## src/rtl/riscv_fetch_stage_if.sv

```systemverilog
// Bundled fetch-stage handshakes: instruction-memory request/response,
// EX redirect and the IF/ID valid/ready hand-off.
// master = fetch stage view, slave = memory/pipeline environment view.
interface riscv_fetch_stage_if #(
    parameter int unsigned XLEN = 32
);
    logic            imem_req_valid;
    logic            imem_req_ready;
    logic [XLEN-1:0] imem_req_addr;
    logic            imem_rsp_valid;
    logic [31:0]     imem_rsp_data;
    logic            redirect_valid;
    logic [XLEN-1:0] redirect_pc;
    logic            if_id_valid;
    logic            if_id_ready;
    logic [XLEN-1:0] if_id_pc;
    logic [31:0]     if_id_instr;
    logic [XLEN-1:0] if_id_pc_plus4;

    modport master (
        output imem_req_valid, imem_req_addr,
        input  imem_req_ready, imem_rsp_valid, imem_rsp_data,
        input  redirect_valid, redirect_pc,
        output if_id_valid, if_id_pc, if_id_instr, if_id_pc_plus4,
        input  if_id_ready
    );

    modport slave (
        input  imem_req_valid, imem_req_addr,
        output imem_req_ready, imem_rsp_valid, imem_rsp_data,
        output redirect_valid, redirect_pc,
        input  if_id_valid, if_id_pc, if_id_instr, if_id_pc_plus4,
        output if_id_ready
    );
endinterface

```

## src/rtl/riscv_fetch_stage.sv

```systemverilog
// IF stage of a 5-stage RISC-V pipeline: owns the PC, issues word fetches to a
// 1-cycle-latency instruction memory, buffers returned words in a prefetch
// queue and hands them to ID over valid/ready. EX redirects flush the queue
// and bump an epoch so any stale response is discarded.
// Optional feature macro: FETCH_PERF_CNT_EN adds perf_fetched / perf_stall.
module riscv_fetch_stage #(
    parameter int unsigned     XLEN        = 32,
    parameter logic [XLEN-1:0] RESET_PC    = '0,
    parameter int unsigned     QUEUE_DEPTH = 2
) (
    input  logic                clk,
    input  logic                rst,
`ifdef FETCH_PERF_CNT_EN
    output logic [31:0]         perf_fetched,
    output logic [31:0]         perf_stall,
`endif
    riscv_fetch_stage_if.master bus
);
    localparam int unsigned PTR_W = $clog2(QUEUE_DEPTH);
    localparam int unsigned CNT_W = PTR_W + 1;

    typedef enum logic {S_RESET, S_RUN} state_t;

    state_t          r_state;
    logic [XLEN-1:0] r_fetch_pc;
    logic            r_epoch;
    logic            r_inflight;
    logic            r_tag_epoch;
    logic [XLEN-1:0] r_tag_pc;

    logic [XLEN-1:0]  r_q_pc    [QUEUE_DEPTH];
    logic [31:0]      r_q_instr [QUEUE_DEPTH];
    logic [PTR_W-1:0] r_wptr;
    logic [PTR_W-1:0] r_rptr;
    logic [CNT_W-1:0] r_count;

    logic            w_credit_ok;
    logic            w_req_valid;
    logic            w_req_fire;
    logic            w_empty;
    logic            w_full;
    logic            w_push;
    logic            w_pop;
    logic [XLEN-1:0] w_redirect_pc;
    logic [XLEN-1:0] w_head_pc;

    // Queued words plus the one possibly in flight never exceed the queue size,
    // so a returning response always has a slot.
    assign w_credit_ok   = (r_count + CNT_W'(r_inflight)) < CNT_W'(QUEUE_DEPTH);
    assign w_req_valid   = (r_state == S_RUN) && w_credit_ok && !bus.redirect_valid;
    assign w_req_fire    = w_req_valid && bus.imem_req_ready;
    assign w_empty       = (r_count == '0);
    assign w_full        = (r_count == CNT_W'(QUEUE_DEPTH));
    // A redirect discards both a same-cycle pop and a same-cycle response.
    assign w_pop         = !w_empty && bus.if_id_ready && !bus.redirect_valid;
    assign w_push        = bus.imem_rsp_valid && r_inflight && (r_tag_epoch == r_epoch)
                           && !bus.redirect_valid;
    assign w_redirect_pc = bus.redirect_pc & ~XLEN'(3);
    assign w_head_pc     = r_q_pc[r_rptr];

    assign bus.imem_req_valid = w_req_valid;
    assign bus.imem_req_addr  = r_fetch_pc;
    // Outputs read as zero while nothing is presented, including during reset.
    assign bus.if_id_valid    = !w_empty;
    assign bus.if_id_pc       = w_empty ? '0 : w_head_pc;
    assign bus.if_id_instr    = w_empty ? '0 : r_q_instr[r_rptr];
    assign bus.if_id_pc_plus4 = w_empty ? '0 : w_head_pc + XLEN'(4);

    // Control FSM, fetch PC, epoch and the tag of the request in flight.
    // NOTE: sequential state uses non-blocking assignments so every register
    // samples pre-edge values regardless of statement order.
    always_ff @(posedge clk) begin
        if (rst) begin
            r_state     <= S_RESET;
            r_fetch_pc  <= RESET_PC & ~XLEN'(3);
            r_epoch     <= 1'b0;
            r_inflight  <= 1'b0;
            r_tag_epoch <= 1'b0;
            r_tag_pc    <= '0;
        end else begin
            r_state    <= S_RUN;
            r_inflight <= w_req_fire;
            if (w_req_fire) begin
                r_tag_pc    <= r_fetch_pc;
                r_tag_epoch <= r_epoch;
            end
            if (bus.redirect_valid) begin
                r_epoch    <= ~r_epoch;
                r_fetch_pc <= w_redirect_pc;
            end else if (w_req_fire) begin
                r_fetch_pc <= r_fetch_pc + XLEN'(4);
            end
        end
    end

    // Prefetch queue pointers and occupancy; a redirect empties the queue.
    always_ff @(posedge clk) begin
        if (rst || bus.redirect_valid) begin
            r_wptr  <= '0;
            r_rptr  <= '0;
            r_count <= '0;
        end else begin
            if (w_push) r_wptr <= r_wptr + PTR_W'(1);
            if (w_pop)  r_rptr <= r_rptr + PTR_W'(1);
            case ({w_push, w_pop})
                2'b10:   r_count <= r_count + CNT_W'(1);
                2'b01:   r_count <= r_count - CNT_W'(1);
                default: r_count <= r_count;
            endcase
        end
    end

    // Prefetch queue storage.
    // NOTE: storage is deliberately not reset; occupancy is reset and the
    // outputs are gated by it, so stale contents are never observed.
    always_ff @(posedge clk) begin
        if (w_push) begin
            r_q_pc[r_wptr]    <= r_tag_pc;
            r_q_instr[r_wptr] <= bus.imem_rsp_data;
        end
    end

    a_no_overflow: assert property (@(posedge clk) disable iff (rst)
        !(w_push && !w_pop && w_full));

`ifdef FETCH_PERF_CNT_EN
    logic [31:0] r_perf_fetched;
    logic [31:0] r_perf_stall;

    // Delivered-instruction and ID-stall counters; cleared only by reset.
    always_ff @(posedge clk) begin
        if (rst) begin
            r_perf_fetched <= '0;
            r_perf_stall   <= '0;
        end else begin
            if (w_pop)                      r_perf_fetched <= r_perf_fetched + 32'd1;
            if (!w_empty && !bus.if_id_ready) r_perf_stall <= r_perf_stall + 32'd1;
        end
    end

    assign perf_fetched = r_perf_fetched;
    assign perf_stall   = r_perf_stall;
`endif
endmodule

```

## src/flat_wrapper.sv

```systemverilog
// flat-port wrapper written by rule: the top's interface ports become plain ports
module riscv_fetch_stage_flat 
#(
    parameter int unsigned     XLEN        = 32,
    parameter logic [XLEN-1:0] RESET_PC    = '0,
    parameter int unsigned     QUEUE_DEPTH = 2
)
  (clk, rst, bus_imem_req_valid, bus_imem_req_addr, bus_imem_req_ready, bus_imem_rsp_valid, bus_imem_rsp_data, bus_redirect_valid, bus_redirect_pc, bus_if_id_valid, bus_if_id_pc, bus_if_id_instr, bus_if_id_pc_plus4, bus_if_id_ready);
  riscv_fetch_stage_if #(.XLEN(XLEN)) bus_i ();
  input  logic clk;
  input  logic rst;
  output wire logic [$bits(bus_i.imem_req_valid)-1:0] bus_imem_req_valid;
  output wire logic [$bits(bus_i.imem_req_addr)-1:0] bus_imem_req_addr;
  input wire logic [$bits(bus_i.imem_req_ready)-1:0] bus_imem_req_ready;
  input wire logic [$bits(bus_i.imem_rsp_valid)-1:0] bus_imem_rsp_valid;
  input wire logic [$bits(bus_i.imem_rsp_data)-1:0] bus_imem_rsp_data;
  input wire logic [$bits(bus_i.redirect_valid)-1:0] bus_redirect_valid;
  input wire logic [$bits(bus_i.redirect_pc)-1:0] bus_redirect_pc;
  output wire logic [$bits(bus_i.if_id_valid)-1:0] bus_if_id_valid;
  output wire logic [$bits(bus_i.if_id_pc)-1:0] bus_if_id_pc;
  output wire logic [$bits(bus_i.if_id_instr)-1:0] bus_if_id_instr;
  output wire logic [$bits(bus_i.if_id_pc_plus4)-1:0] bus_if_id_pc_plus4;
  input wire logic [$bits(bus_i.if_id_ready)-1:0] bus_if_id_ready;
  assign bus_imem_req_valid = bus_i.imem_req_valid;
  assign bus_imem_req_addr = bus_i.imem_req_addr;
  assign bus_i.imem_req_ready = bus_imem_req_ready;
  assign bus_i.imem_rsp_valid = bus_imem_rsp_valid;
  assign bus_i.imem_rsp_data = bus_imem_rsp_data;
  assign bus_i.redirect_valid = bus_redirect_valid;
  assign bus_i.redirect_pc = bus_redirect_pc;
  assign bus_if_id_valid = bus_i.if_id_valid;
  assign bus_if_id_pc = bus_i.if_id_pc;
  assign bus_if_id_instr = bus_i.if_id_instr;
  assign bus_if_id_pc_plus4 = bus_i.if_id_pc_plus4;
  assign bus_i.if_id_ready = bus_if_id_ready;
  riscv_fetch_stage #(.XLEN(XLEN), .RESET_PC(RESET_PC), .QUEUE_DEPTH(QUEUE_DEPTH)) u_core (.clk(clk), .rst(rst), .bus(bus_i));
endmodule
```

## config.mk

```make
export PLATFORM = asap7
export DESIGN_NAME = riscv_fetch_stage_flat
export DESIGN_NICKNAME = d
export VERILOG_FILES = /design/src/rtl/riscv_fetch_stage_if.sv /design/src/rtl/riscv_fetch_stage.sv /design/src/flat_wrapper.sv
export SDC_FILE = /design/constraint.sdc
export NUM_CORES = 1
export LEC_CHECK = 0
export ABC_AREA = 1
export BUFFER_PORTS_ARGS = -buffer_cell BUFx2_ASAP7_75t_R
export CAP_MARGIN = 30
export CORE_ASPECT_RATIO = 1.4
export CORE_MARGIN = 1
export CORE_UTILIZATION = 30
export CORNER = BC
export CTS_CLUSTER_SIZE = 16
export DETAILED_ROUTE_END_ITERATION = 10
export MAX_ROUTING_LAYER = M5
export PLACE_DENSITY = 0.57
export RECOVER_POWER = 100
export SLEW_MARGIN = 20
export SYNTH_ARGS = -nofsm -noshare
export SYNTH_HDL_FRONTEND = slang
export SYNTH_SLANG_ARGS = --single-unit
```

## constraint.sdc

```tcl
# times in ps, capacitances in fF
create_clock -name clk -period 290 [get_ports clk]
set_clock_uncertainty 20 [all_clocks]
set_input_delay 0 -clock clk [delete_from_list [all_inputs] [get_ports clk]]
set_output_delay 0 -clock clk [all_outputs]
set_load 0.5 [all_outputs]
```

[Yosys cells after proc, flatten, opt, wreduce, memory -nomap -nowiden]
Memories as Yosys holds them, arrays and structs flattened. A register that Yosys moved wholly into a read port is not among the register bits.
Index checks and enable logic that the tools add are counted.
Word-level totals
  register bits: 72
  memory bits (writable): 128
  output and inout port bits: 130
  logic and storage cells: 52
  memories: 2
Memories
  u_core.r_q_instr: depth 2, bits a word 32, rd ports 1, clocked after Yosys merged registers in 1, wr ports 1, RTL line riscv_fetch_stage.sv:32  | logic [31:0] r_q_instr [QUEUE_DEPTH];
  u_core.r_q_pc: depth 2, bits a word 32, rd ports 1, clocked after Yosys merged registers in 1, wr ports 1, RTL line riscv_fetch_stage.sv:31  | logic [XLEN-1:0] r_q_pc [QUEUE_DEPTH];
Operators by class
  add/subtract/negate cells: 7
  $lt $le $gt $ge: 1
  eq/ne operators: 3
  mux-type cells: 13
  bitwise logic cells: 1
  reductions and logical operators: 15
Operators by type and width (count)
  $mux W32: 5
  $add A32 B3 Y32 const B: 2
  $logic_and A1 B1 Y1: 8
  $mux W1: 7
  $pmux W2 S2: 1
  $reduce_bool A2 Y1: 2
  $add A1 B1 Y1 const B: 2
  $add A2 B1 Y2: 1
  $add A2 B1 Y2 const B: 1
  $eq A2 B1 Y1 const B: 1
  $eq A2 B2 Y1 const B: 1
  $logic_not A1 Y1: 2
  $logic_not A2 Y1: 1
  $lt A2 B2 Y1 const B: 1
  $reduce_or A2 Y1: 1
  $sub A2 B1 Y2 const B: 1
  $eq A1 B1 Y1: 1
  $logic_or A1 B1 Y1: 1
  $not A1 Y1: 1

[Depth between registers and ports, before layout]
Gate-level depths: netlist (run 1).
  depth in word-level cells: 7
  depth in mapped cells: 12
  depth with buffers taken out: 10

[Worst setup path before layout (run 1)]
No wires, ideal clock.
  path type: flip-flop to flip-flop
  start: register u_core.r_fetch_pc[2], in the netlist u_core.bus.imem_req_addr[2]
  end: register u_core.r_fetch_pc[22], in the netlist u_core.bus.imem_req_addr[22]
  arrival time: 188.4 ps
  setup slack: 70.5 ps
  cell stages (with the launch flop): 9
  buffers on the path: 0
  cells stage by stage: DFFHQNx1 -> NOR2x1 -> NAND2x1 -> NOR2x1 -> NAND2x1 -> OR2x2 -> NAND2x1 -> NAND2x1 -> OAI21x1
On the way
  word-level cells in the longest chain between the ends: 3
RTL lines
  from (decl): RTL line riscv_fetch_stage.sv:25  | logic [XLEN-1:0] r_fetch_pc;
  from (signal assigned): RTL line riscv_fetch_stage.sv:75  | r_fetch_pc <= RESET_PC & ~XLEN'(3);
  from (signal assigned): RTL line riscv_fetch_stage.sv:89  | r_fetch_pc <= w_redirect_pc;
  from (signal assigned): RTL line riscv_fetch_stage.sv:91  | r_fetch_pc <= r_fetch_pc + XLEN'(4);
  $add A32 B3 Y32: RTL line riscv_fetch_stage.sv:91
  $mux W32: RTL line riscv_fetch_stage.sv:90  | end else if (w_req_fire) begin
  $mux W32: RTL line riscv_fetch_stage.sv:87  | if (bus.redirect_valid) begin
No other way between the ends. The select of a mux whose other input is x is not followed.
A chain may end at the register's enable or synchronous reset.

==> flow_summary.yaml, run 1 <==
placed_design:
  place_ws_ps: 23.0
  port_buffers: 191
  dp_hpwl_um: 3220
  place_congestion: 0.613
synthesis:
  synth_cell_type_count: 32
  synthTopCellsByCount: "NAND2x1 (301), NOR2x1 (277), INVx1 (208)"
  ys_warn_count: 1
  ys_top_cells_by_area: "DFFHQNx1 (32%), NAND2x1 (15%), NOR2x1 (14%)"
  avgSynthCellArea_um2: 0.113
  synth_cells: 1570
  synth_seq_area_share_pct: 31.7
  synth_top_cell_by_area: "DFFHQNx1"
  synth-main-ff-cell: "DFFHQNx1"
  synth_area_um2: 178
  synth_top_area_share_pct: 31.7
  synth.most_common_cell: "NAND2x1"
  async_flop_share_pct: 0
  ys_ff_latch: 193
critical_path:
  crit_required_ps: 270
  criticalPathCategory: "reg -> out"
  r2r_slack_ps: -9
  cp-end-kind: "output port"
  path_max_fanout: 8
  worstReg2RegStart: "u_core.r_epoch$_SDFFE_PP0P_"
  arrival_ps: 298
  r2r_end: "u_core.r_q_instr[0][1]$_DFFE_PP_"
  start_kind: "flop"
  r2r_cells: 9
route:
  drc: 0
  wl_per_cell_um: 1.85
  drtIter0Drc: 184
  num_vias: 14200
  wl_um: 4460
  ant_nets: 0
  drt_pass1_iterations: 4
  routed_via_density: 5.91
die:
  ios: 200
  initial_utilization_pct: 30.2
  die_h_um: 30.8
  row_count: 106
  core-area_um2: 587
  die_w_um: 22.6
  dieArea_um2: 695
global_route:
  grt_use_total_pct: 10.1
  grt_pass1_vias: 13800
  grt_pass1_wl_um: 6920
  grt_max_degree: 49
  globalRouteOverflowTotal: 0
worst_hold_path:
  hp-start: "bus_redirect_pc[14]"
  hp-class: "in -> reg"
  min_path_cells: 9
  worstHoldEndpoint: "u_core.bus.imem_req_addr[14]$_SDFFE_PP0P_"
clocking:
  worstSkewPairLatency_ps: 63
  cts_tree: "built"
  cts.sinks: 193
  cts_buffers: 17
  cts.clk_slew.worst_paths_ps: 15
  cts_root_buf: "BUFx8"
  htree_levels: 4
  cts_buffer_depth: 2
timing:
  worst-slew-pin-transition_ps: 139
  max_slew_margin_pct: 56.6
  setup_violations: 35
  slew_violations: 0
  rsz0062_at_grt: "yes"
  finalWorstSetupSlack_ps: -28.5
  hold_viol_final: 0
  fmaxAchievable_mhz: 3140
  period_share_pct: 110
  fin_crit_ps: 318
power:
  vdd_drop_max_mv: 6.71
  fin_total_pwr_mw: 2.72
  power_frac_seq_pct: 42.8
  p_per_area_mw_per_mm2: 11500
  p_leak_nw: 155
  clockPowerShare_pct: 40.5
  comb_power_share_pct: 16.7
  internal_power_mw: 2.03
  p_sw_mw: 0.691
  p_sw_share_pct: 25.4
cells_and_area:
  insertedDiodeCount: 0
  synthToLayoutAreaGrowth_pct: 32.8
  nNetsFinal: 2254
  drive_gt1_share_pct: 41.0
run:
  drv_cap: 0
status:
  outcome: "finished, violations left"
  violations: "negative setup slack"
## worst max-delay path by stage
stage	from	to	slack (ps)	cells past startpoint
2_1_floorplan	u_core.bus.imem_req_addr[2]$_SDFFE_PP0P_	u_core.bus.imem_req_addr[22]$_SDFFE_PP0P_	71	8
6_report	flop	bus_if_id_pc_plus4[13]	-28	12
5_1_grt	flop	bus_if_id_pc_plus4[28]	-41	10
4_1_cts	flop	bus_if_id_pc_plus4[30]	-29	12
3_5_place_dp	flop	bus_if_id_pc_plus4[28]	23	10
3_3_place_gp	flop	bus_if_id_pc_plus4[28]	24	10
## cells in the final DEF (no fill, tap or decap), types with 13 or more instances in the layout
cell	synthesis	layout
BUFx2	63	631
NAND2x1	301	289
NOR2x1	277	274
INVx1	208	207
DFFHQNx1	193	192
AO21x1	154	154
OA21x2	100	100
OAI21x1	68	68
AOI21x1	48	48
BUFx3	24	45
NAND2x2	18	30
NAND3x1	24	23
AND3x1	20	20
BUFx16f	0	17
NOR2x2	10	13
## timing repair
item	in CTS	in global routing
setup buffers	31	6
setup endpoints to repair	26	26
endpoints found under the hold margin	136	10
cloned	3	0
hold buffers	398	20
pin swaps	19	4
gates resized for setup	21	8
## layer usage
metal  vias up  track usage, %  routed length [µm]
M7           -               -                   0
M6           0               -                   0
M5           0            2.05                 126
M4          95            1.55                 234
M3         495            16.5                2270
M2        7564            17.4                1830
M1        6067               -                   -
## kinds of logic (layout without fill, tap and decap cells)
group	after synthesis	in the layout	synth area share, %
XOR/XNOR	10	10	0.903
other	1	6	0.0246
flip-flops	193	193	31.7
AND/OR/NAND/NOR	676	676	35.3
AO/OA/AOI/OAI	378	378	21.6
buffers and inverters	312	933	10.5
## power groups by stage
stage	clock (mW)	sequential [mW]	combinational [mW]
floorplan	0	1.17	0.265
global placement	0	1.19	0.308
detailed placement	0	1.19	0.310
CTS	1.12	1.16	0.444
global route	1.15	1.17	0.477
finish	1.10	1.16	0.455
## sequential cells by signal (all words and copies together), names as in the netlist, named ones only
| name | flops |
|---|---|
| u_core.r_q_instr | 64 |
| u_core.r_q_pc | 60 |
| u_core.bus.imem_req_addr | 30 |
| u_core.r_tag_pc | 30 |
| u_core.r_count | 2 |
| u_core.r_epoch | 1 |
| u_core.r_inflight | 1 |
| u_core.r_rptr | 1 |
| u_core.r_state | 1 |
| u_core.r_tag_epoch | 1 |
| u_core.r_wptr | 1 |
## critical path, cell delays in order, from the launching register on
cell,delay (ps)
DFFHQNx3,49
BUFx6f,21
BUFx12f,15
BUFx6f,18
NAND2x1,11
NAND2x1,11
NAND2x1,16
NOR2x1,13
NAND2x2,17
NOR2x1,18
NAND2x1,11
OA21x2,16
BUFx2,12
## area by class of cell
type | count | area, µm²
Clock buffer | 26 | 6.87
Clock inverter | 5 | 0.437
Fill cell | 2882 | 351
Inverter | 212 | 9.40
Multi-Input combinational cell | 1064 | 104
Sequential cell | 193 | 56.3
Tap cell | 212 | 6.18
Tie cell | 6 | 0.262
Timing Repair Buffer | 690 | 52.7
## metrics by stage
stage,instance area [µm²],TNS (ps),utilization [%],instances,hold slack (ps)
after global placement,193,0,32.9,1919,-10.7
after detailed placement,193,0,32.9,1919,-10.2
after CTS,234,-545,39.9,2382,-69.6
after global routing,236,-1160,40.2,2408,0.392
after floorplan,178,0,-,1575,-16.4
final,236,-580,40.2,2408,0.392
Note: power is estimated with default switching activity, not from simulation.
==> run 2, diff against run 1 <==
--- a/config.mk
+++ b/config.mk
@@ -8,7 +8,7 @@
 export ABC_AREA = 1
 export BUFFER_PORTS_ARGS = -buffer_cell BUFx2_ASAP7_75t_R
 export CAP_MARGIN = 30
-export CORE_ASPECT_RATIO = 1.4
+export CORE_ASPECT_RATIO = 1.25
 export CORE_MARGIN = 1
 export CORE_UTILIZATION = 30
 export CORNER = BC
==> flow_summary.yaml, run 2 (synthesis gave the netlist of run 1 again) <==
route:
  drtIter0Drc: 187
  drc: 0
  num_vias: 14400
  drt_pass1_iterations: 4
  ant_nets: 0
  routed_via_density: 5.94
  wl_per_cell_um: 1.83
  wl_um: 4430
timing:
  fmaxAchievable_mhz: 3230
  finalWorstSetupSlack_ps: -19.8
  setup_violations: 27
  period_share_pct: 107
  hold_viol_final: 0
  fin_crit_ps: 310
  worst-slew-pin-transition_ps: 140
  slew_violations: 0
  max_slew_margin_pct: 56.4
  rsz0062_at_grt: "yes"
cells_and_area:
  drive_gt1_share_pct: 42.1
  mostFrequentLayoutCells: "BUFx2 (636), NAND2x1 (283), NOR2x1 (274)"
  final_common_cell: "BUFx2"
  largest_reg_flops: 64
  fin_cells: 2425
  nNetsFinal: 2282
  reg.largest.list: "u_core.r_q_instr: 64 flops, u_core.r_q_pc: 60 flops"
  synthToLayoutAreaGrowth_pct: 35.3
  top_register: "u_core.r_q_instr"
  insertedDiodeCount: 0
placed_design:
  dp_hpwl_um: 3180
  port_buffers: 191
  place_congestion: 0.592
  place_ws_ps: 20.1
  dp_cells: 1912
power:
  p_per_area_mw_per_mm2: 11600
  vdd_drop_max_mv: 6.49
  p_leak_nw: 159
  fin_total_pwr_mw: 2.79
critical_path:
  arrival_ps: 290
  path_max_fanout: 6
  r2r_cells: 9
  crit_required_ps: 270
  criticalPathCategory: "reg -> out"
  cp-end-kind: "output port"
  start_kind: "flop"
die:
  ios: 200
  die_w_um: 23.8
  core-area_um2: 586
  row_count: 100
  die_h_um: 29.2
  dieArea_um2: 694
  initial_utilization_pct: 30.3
status:
  violations: "negative setup slack"
  outcome: "finished, violations left"
clocking:
  cts.sinks: 193
  cts.clk_slew.worst_paths_ps: 13
  cts_tree: "built"
  cts_buffer_depth: 2
  htree_levels: 4
  cts_root_buf: "BUFx8"
  worstSkewPairLatency_ps: 63
  cts_buffers: 17
worst_hold_path:
  hp-class: "in -> reg"
  min_path_cells: 9
run:
  drv_cap: 0
global_route:
  grt_pass1_vias: 14000
  globalRouteOverflowTotal: 0
  grt_use_total_pct: 10.2
  grt_max_degree: 52
  grt_pass1_wl_um: 6970
## run 2: repair_timing
item                                    4_1_cts  5_1_grt
cloned                                        3        0
hold buffers                                397       40
hold endpoints to repair                    133       31
setup buffers                                34        7
gates resized for setup                      41       14
endpoints found under the setup margin       24       28
pin swaps                                    60       26
## run 2: worst paths after layout
kind	from	endpoint	slack (ps)
max	flop	bus_if_id_pc_plus4[18]	-20
min	bus_redirect_pc[7]	u_core.bus.imem_req_addr[7]$_SDFFE_PP0P_	0.4
max reg2reg	u_core.r_epoch$_SDFFE_PP0P_	u_core.r_q_instr[0][23]$_DFFE_PP_	-1
min reg2reg	u_core.r_tag_epoch$_SDFFE_PP0P_	u_core.r_tag_epoch$_SDFFE_PP0P_	18
## run 2: critical path, cell delays in order (launching register included)
cell and delay [ps]:
DFFHQNx3 53, BUFx6f 19, BUFx12f 15, BUFx12f 15, NAND2x2 7, NAND2x1 10
NAND2x1 14, NOR2x1 16, AND2x2 20, NAND2x2 16, BUFx3 18, OAI21x1 6
BUFx3 13
## run 2: cell type report
| type | count | area [µm²] |
|---|---|---|
| Fill cell | 2839 | 346 |
| Multi-Input combinational cell | 1064 | 104 |
| Sequential cell | 193 | 56.3 |
| Timing Repair Buffer | 717 | 55.0 |
| Inverter | 212 | 9.43 |
| Clock buffer | 19 | 5.98 |
| Tap cell | 200 | 5.83 |
| Clock inverter | 13 | 3.41 |
| Tie cell | 6 | 0.262 |
| Timing Repair inverter | 1 | 0.0875 |
## run 2: power by group
part / switching, mW / internal (mW)
Sequential: 0.0538 / 1.11
Combinational: 0.213 / 0.252
Clock: 0.513 / 0.648
## run 2: stage by stage
step / cell area [µm²] / util, % / TNS (ps) / hold WS [ps]
floorplan: 178 / - / 0 / -16.4
detailed placement: 194 / 33.0 / 0 / -2.84
global route: 240 / 41.0 / -896 / 0.240
global placement: 194 / 33.0 / 0 / -3.11
finish: 240 / 41.0 / -388 / 0.425
CTS: 237 / 40.4 / -451 / -54.5
## run 2: per-layer routing
metal	global-route usage [%]	wire [µm]
M3	16.3	2230
M4	1.92	236
M7	-	0
M5	2.21	128
M2	17.7	1830
M6	-	0
==> run 3, diff against run 2 <==
--- a/config.mk
+++ b/config.mk
@@ -8,14 +8,16 @@
 export ABC_AREA = 1
 export BUFFER_PORTS_ARGS = -buffer_cell BUFx2_ASAP7_75t_R
 export CAP_MARGIN = 30
+export CELL_PAD_IN_SITES_DETAIL_PLACEMENT = 1
+export CELL_PAD_IN_SITES_GLOBAL_PLACEMENT = 1
 export CORE_ASPECT_RATIO = 1.25
 export CORE_MARGIN = 1
 export CORE_UTILIZATION = 30
 export CORNER = BC
-export CTS_CLUSTER_SIZE = 16
+export CTS_CLUSTER_SIZE = 25
 export DETAILED_ROUTE_END_ITERATION = 10
 export MAX_ROUTING_LAYER = M5
-export PLACE_DENSITY = 0.57
+export PLACE_DENSITY = 0.68
 export RECOVER_POWER = 100
 export SLEW_MARGIN = 20
 export SYNTH_ARGS = -nofsm -noshare
==> flow_summary.yaml, run 3 (synthesis gave the netlist of run 1 again) <==
cells_and_area:
  drive_gt1_share_pct: 44.0
  fin_area_um2: 243
  reg.largest.list: "u_core.r_q_instr: 64 flops, u_core.r_q_pc: 60 flops"
  mostFrequentLayoutCells: "BUFx2 (663), NOR2x1 (270), NAND2x1 (265)"
  top_register: "u_core.r_q_instr"
  final_common_cell: "BUFx2"
  insertedDiodeCount: 0
  fin_cells: 2459
  nNetsFinal: 2317
  synthToLayoutAreaGrowth_pct: 37.0
  fillers: 3956
  fin_util_pct: 41.5
  largest_reg_flops: 64
timing:
  fin_crit_ps: 311
  slew_violations: 0
  setup_violations: 42
  worst-slew-pin-transition_ps: 129
  period_share_pct: 107
  fmaxAchievable_mhz: 3210
  hold_viol_final: 0
  rsz0062_at_grt: "yes"
  max_slew_margin_pct: 59.8
  finalWorstSetupSlack_ps: -21.3
route:
  wl_um: 5200
  drc: 0
  drtIter0Drc: 154
  wl_per_cell_um: 2.11
  wl_m3_um: 2780
  wl_m4_um: 254
  m2_length_um: 2030
  drt_pass1_iterations: 4
  routed_via_density: 6.10
  num_vias: 15000
  ant_nets: 0
worst_hold_path:
  hp-class: "in -> reg"
power:
  fin_total_pwr_mw: 2.84
  vdd_drop_max_mv: 8.07
  power_frac_seq_pct: 41.0
  p_per_area_mw_per_mm2: 11700
  p_sw_share_pct: 25.5
  p_leak_nw: 163
  internal_power_mw: 2.11
  clockPowerShare_pct: 42.3
  p_sw_mw: 0.725
  comb_power_share_pct: 16.6
placed_design:
  place_congestion: 0.582
  dp_hpwl_um: 3350
  dp_cells: 1903
  place_ws_ps: 16.9
  port_buffers: 191
  postPlaceCellArea_um2: 193
clocking:
  cts.clk_slew.worst_paths_ps: 12
  htree_levels: 4
  cts.sinks: 193
  cts_root_buf: "BUFx8"
  cts_buffers: 17
  cts_buffer_depth: 2
  cts_tree: "built"
  worstSkewPairLatency_ps: 73
die:
  die_w_um: 23.8
  dieArea_um2: 694
  initial_utilization_pct: 30.3
  row_count: 100
  die_h_um: 29.2
  ios: 200
  core-area_um2: 586
critical_path:
  arrival_ps: 291
  worstReg2RegStart: "u_core.r_epoch$_SDFFE_PP0P_"
  r2r_slack_ps: -16
  path_max_fanout: 50
  r2r_end: "u_core.r_q_instr[1][24]$_DFFE_PP_"
  crit_required_ps: 270
  cp-end-kind: "output port"
  r2r_cells: 8
  start_kind: "flop"
  criticalPathCategory: "reg -> out"
  critPathCapture: "bus_if_id_pc_plus4[30]"
global_route:
  grt_pass1_vias: 14800
  globalRouteOverflowTotal: 0
  grt_use_total_pct: 11.5
  grt_max_degree: 51
  grt_pass1_wl_um: 7760
status:
  violations: "negative setup slack"
  outcome: "finished, violations left"
run:
  drv_cap: 0
-- run 3: cell types whose count changed in the layout (fill, tap and decap cells not counted), sizes merged --
cell | previous run | this run
BUF | 736 | 777
CKINVDC | 8 | 2
INV | 218 | 217
-- run 3: timing repair --
| action | in CTS | in global routing |
|---|---|---|
| setup buffers | 37 | 15 |
| endpoints found under the setup margin | 27 | 48 |
| pin swaps | 68 | 26 |
| hold buffers | 399 | 69 |
| hold endpoints to repair | 133 | 43 |
| resized for setup | 62 | 25 |
| cloned | 5 | 0 |
-- run 3: stage by stage --
step	setup TNS [ps]	hold WS, ps
6_report	-541	1.29
5_1_grt	-1181	1.46
4_1_cts	-547	-38.1
3_5_place_dp	0	-2.95
3_3_place_gp	0	-3.18
2_1_floorplan	0	-16.4
-- run 3: layout make-up --
class | instances | area, µm² | share of cell area (%)
tie cells | 6 | 0.262 | 0.108
repair buffers | 752 | 57.7 | 23.7
repair inverters | 1 | 0.117 | 0.0479
clock inverters | 6 | 1.04 | 0.425
multi-input cells | 1064 | 105 | 43.2
well taps | 200 | 5.83 | 2.40
inverters | 212 | 9.46 | 3.89
clock buffers | 25 | 7.39 | 3.04
flip-flops and latches | 193 | 56.3 | 23.1
-- run 3: power groups by stage --
stage	combinational [mW]	sequential [mW]	clock, mW
finish	0.473	1.17	1.20
global route	0.495	1.17	1.25
CTS	0.439	1.16	1.21
detailed placement	0.311	1.19	0
global placement	0.307	1.19	0
floorplan	0.265	1.17	0
-- run 3: worst min path at each step --
| stage | slack, ps | startpoint | to | cells after the start |
|---|---|---|---|---|
| floorplan | -16 | bus_redirect_pc[3] | u_core.bus.imem_req_addr[3]$_SDFFE_PP0P_ | 2 |
| global placement | -3 | bus_redirect_pc[3] | u_core.bus.imem_req_addr[3]$_SDFFE_PP0P_ | 3 |
| detailed placement | -3 | bus_redirect_pc[3] | u_core.bus.imem_req_addr[3]$_SDFFE_PP0P_ | 3 |
| CTS | -38 | bus_if_id_ready | u_core.r_count[1]$_SDFFE_PP0P_ | 5 |
| global route | 1 | rst | u_core.bus.imem_req_addr[31]$_SDFFE_PP0P_ | 7 |
| finish | 1 | rst | u_core.bus.imem_req_addr[31]$_SDFFE_PP0P_ | 7 |
-- run 3: critical path, stage by stage (launching register included) --
cell      delay, ps
DFFHQNx3         53
BUFx12f          19
BUFx12f          19
NAND2x1          19
OAI21x1          14
NOR2x1           21
NAND2x1          18
NOR2x2           14
NAND2x1           9
OAI21x1          14
NAND2x2           7
BUFx3            13
-- run 3: metal layers --
metal | track usage [%] | vias up | share of wire [%]
M7 | - | - | 0
M6 | - | 0 | 0
M5 | 2.35 | 0 | 2.6
M4 | 1.83 | 126 | 4.9
M3 | 19.2 | 509 | 53
M2 | 19.1 | 8174 | 39
M1 | - | 6194 | -
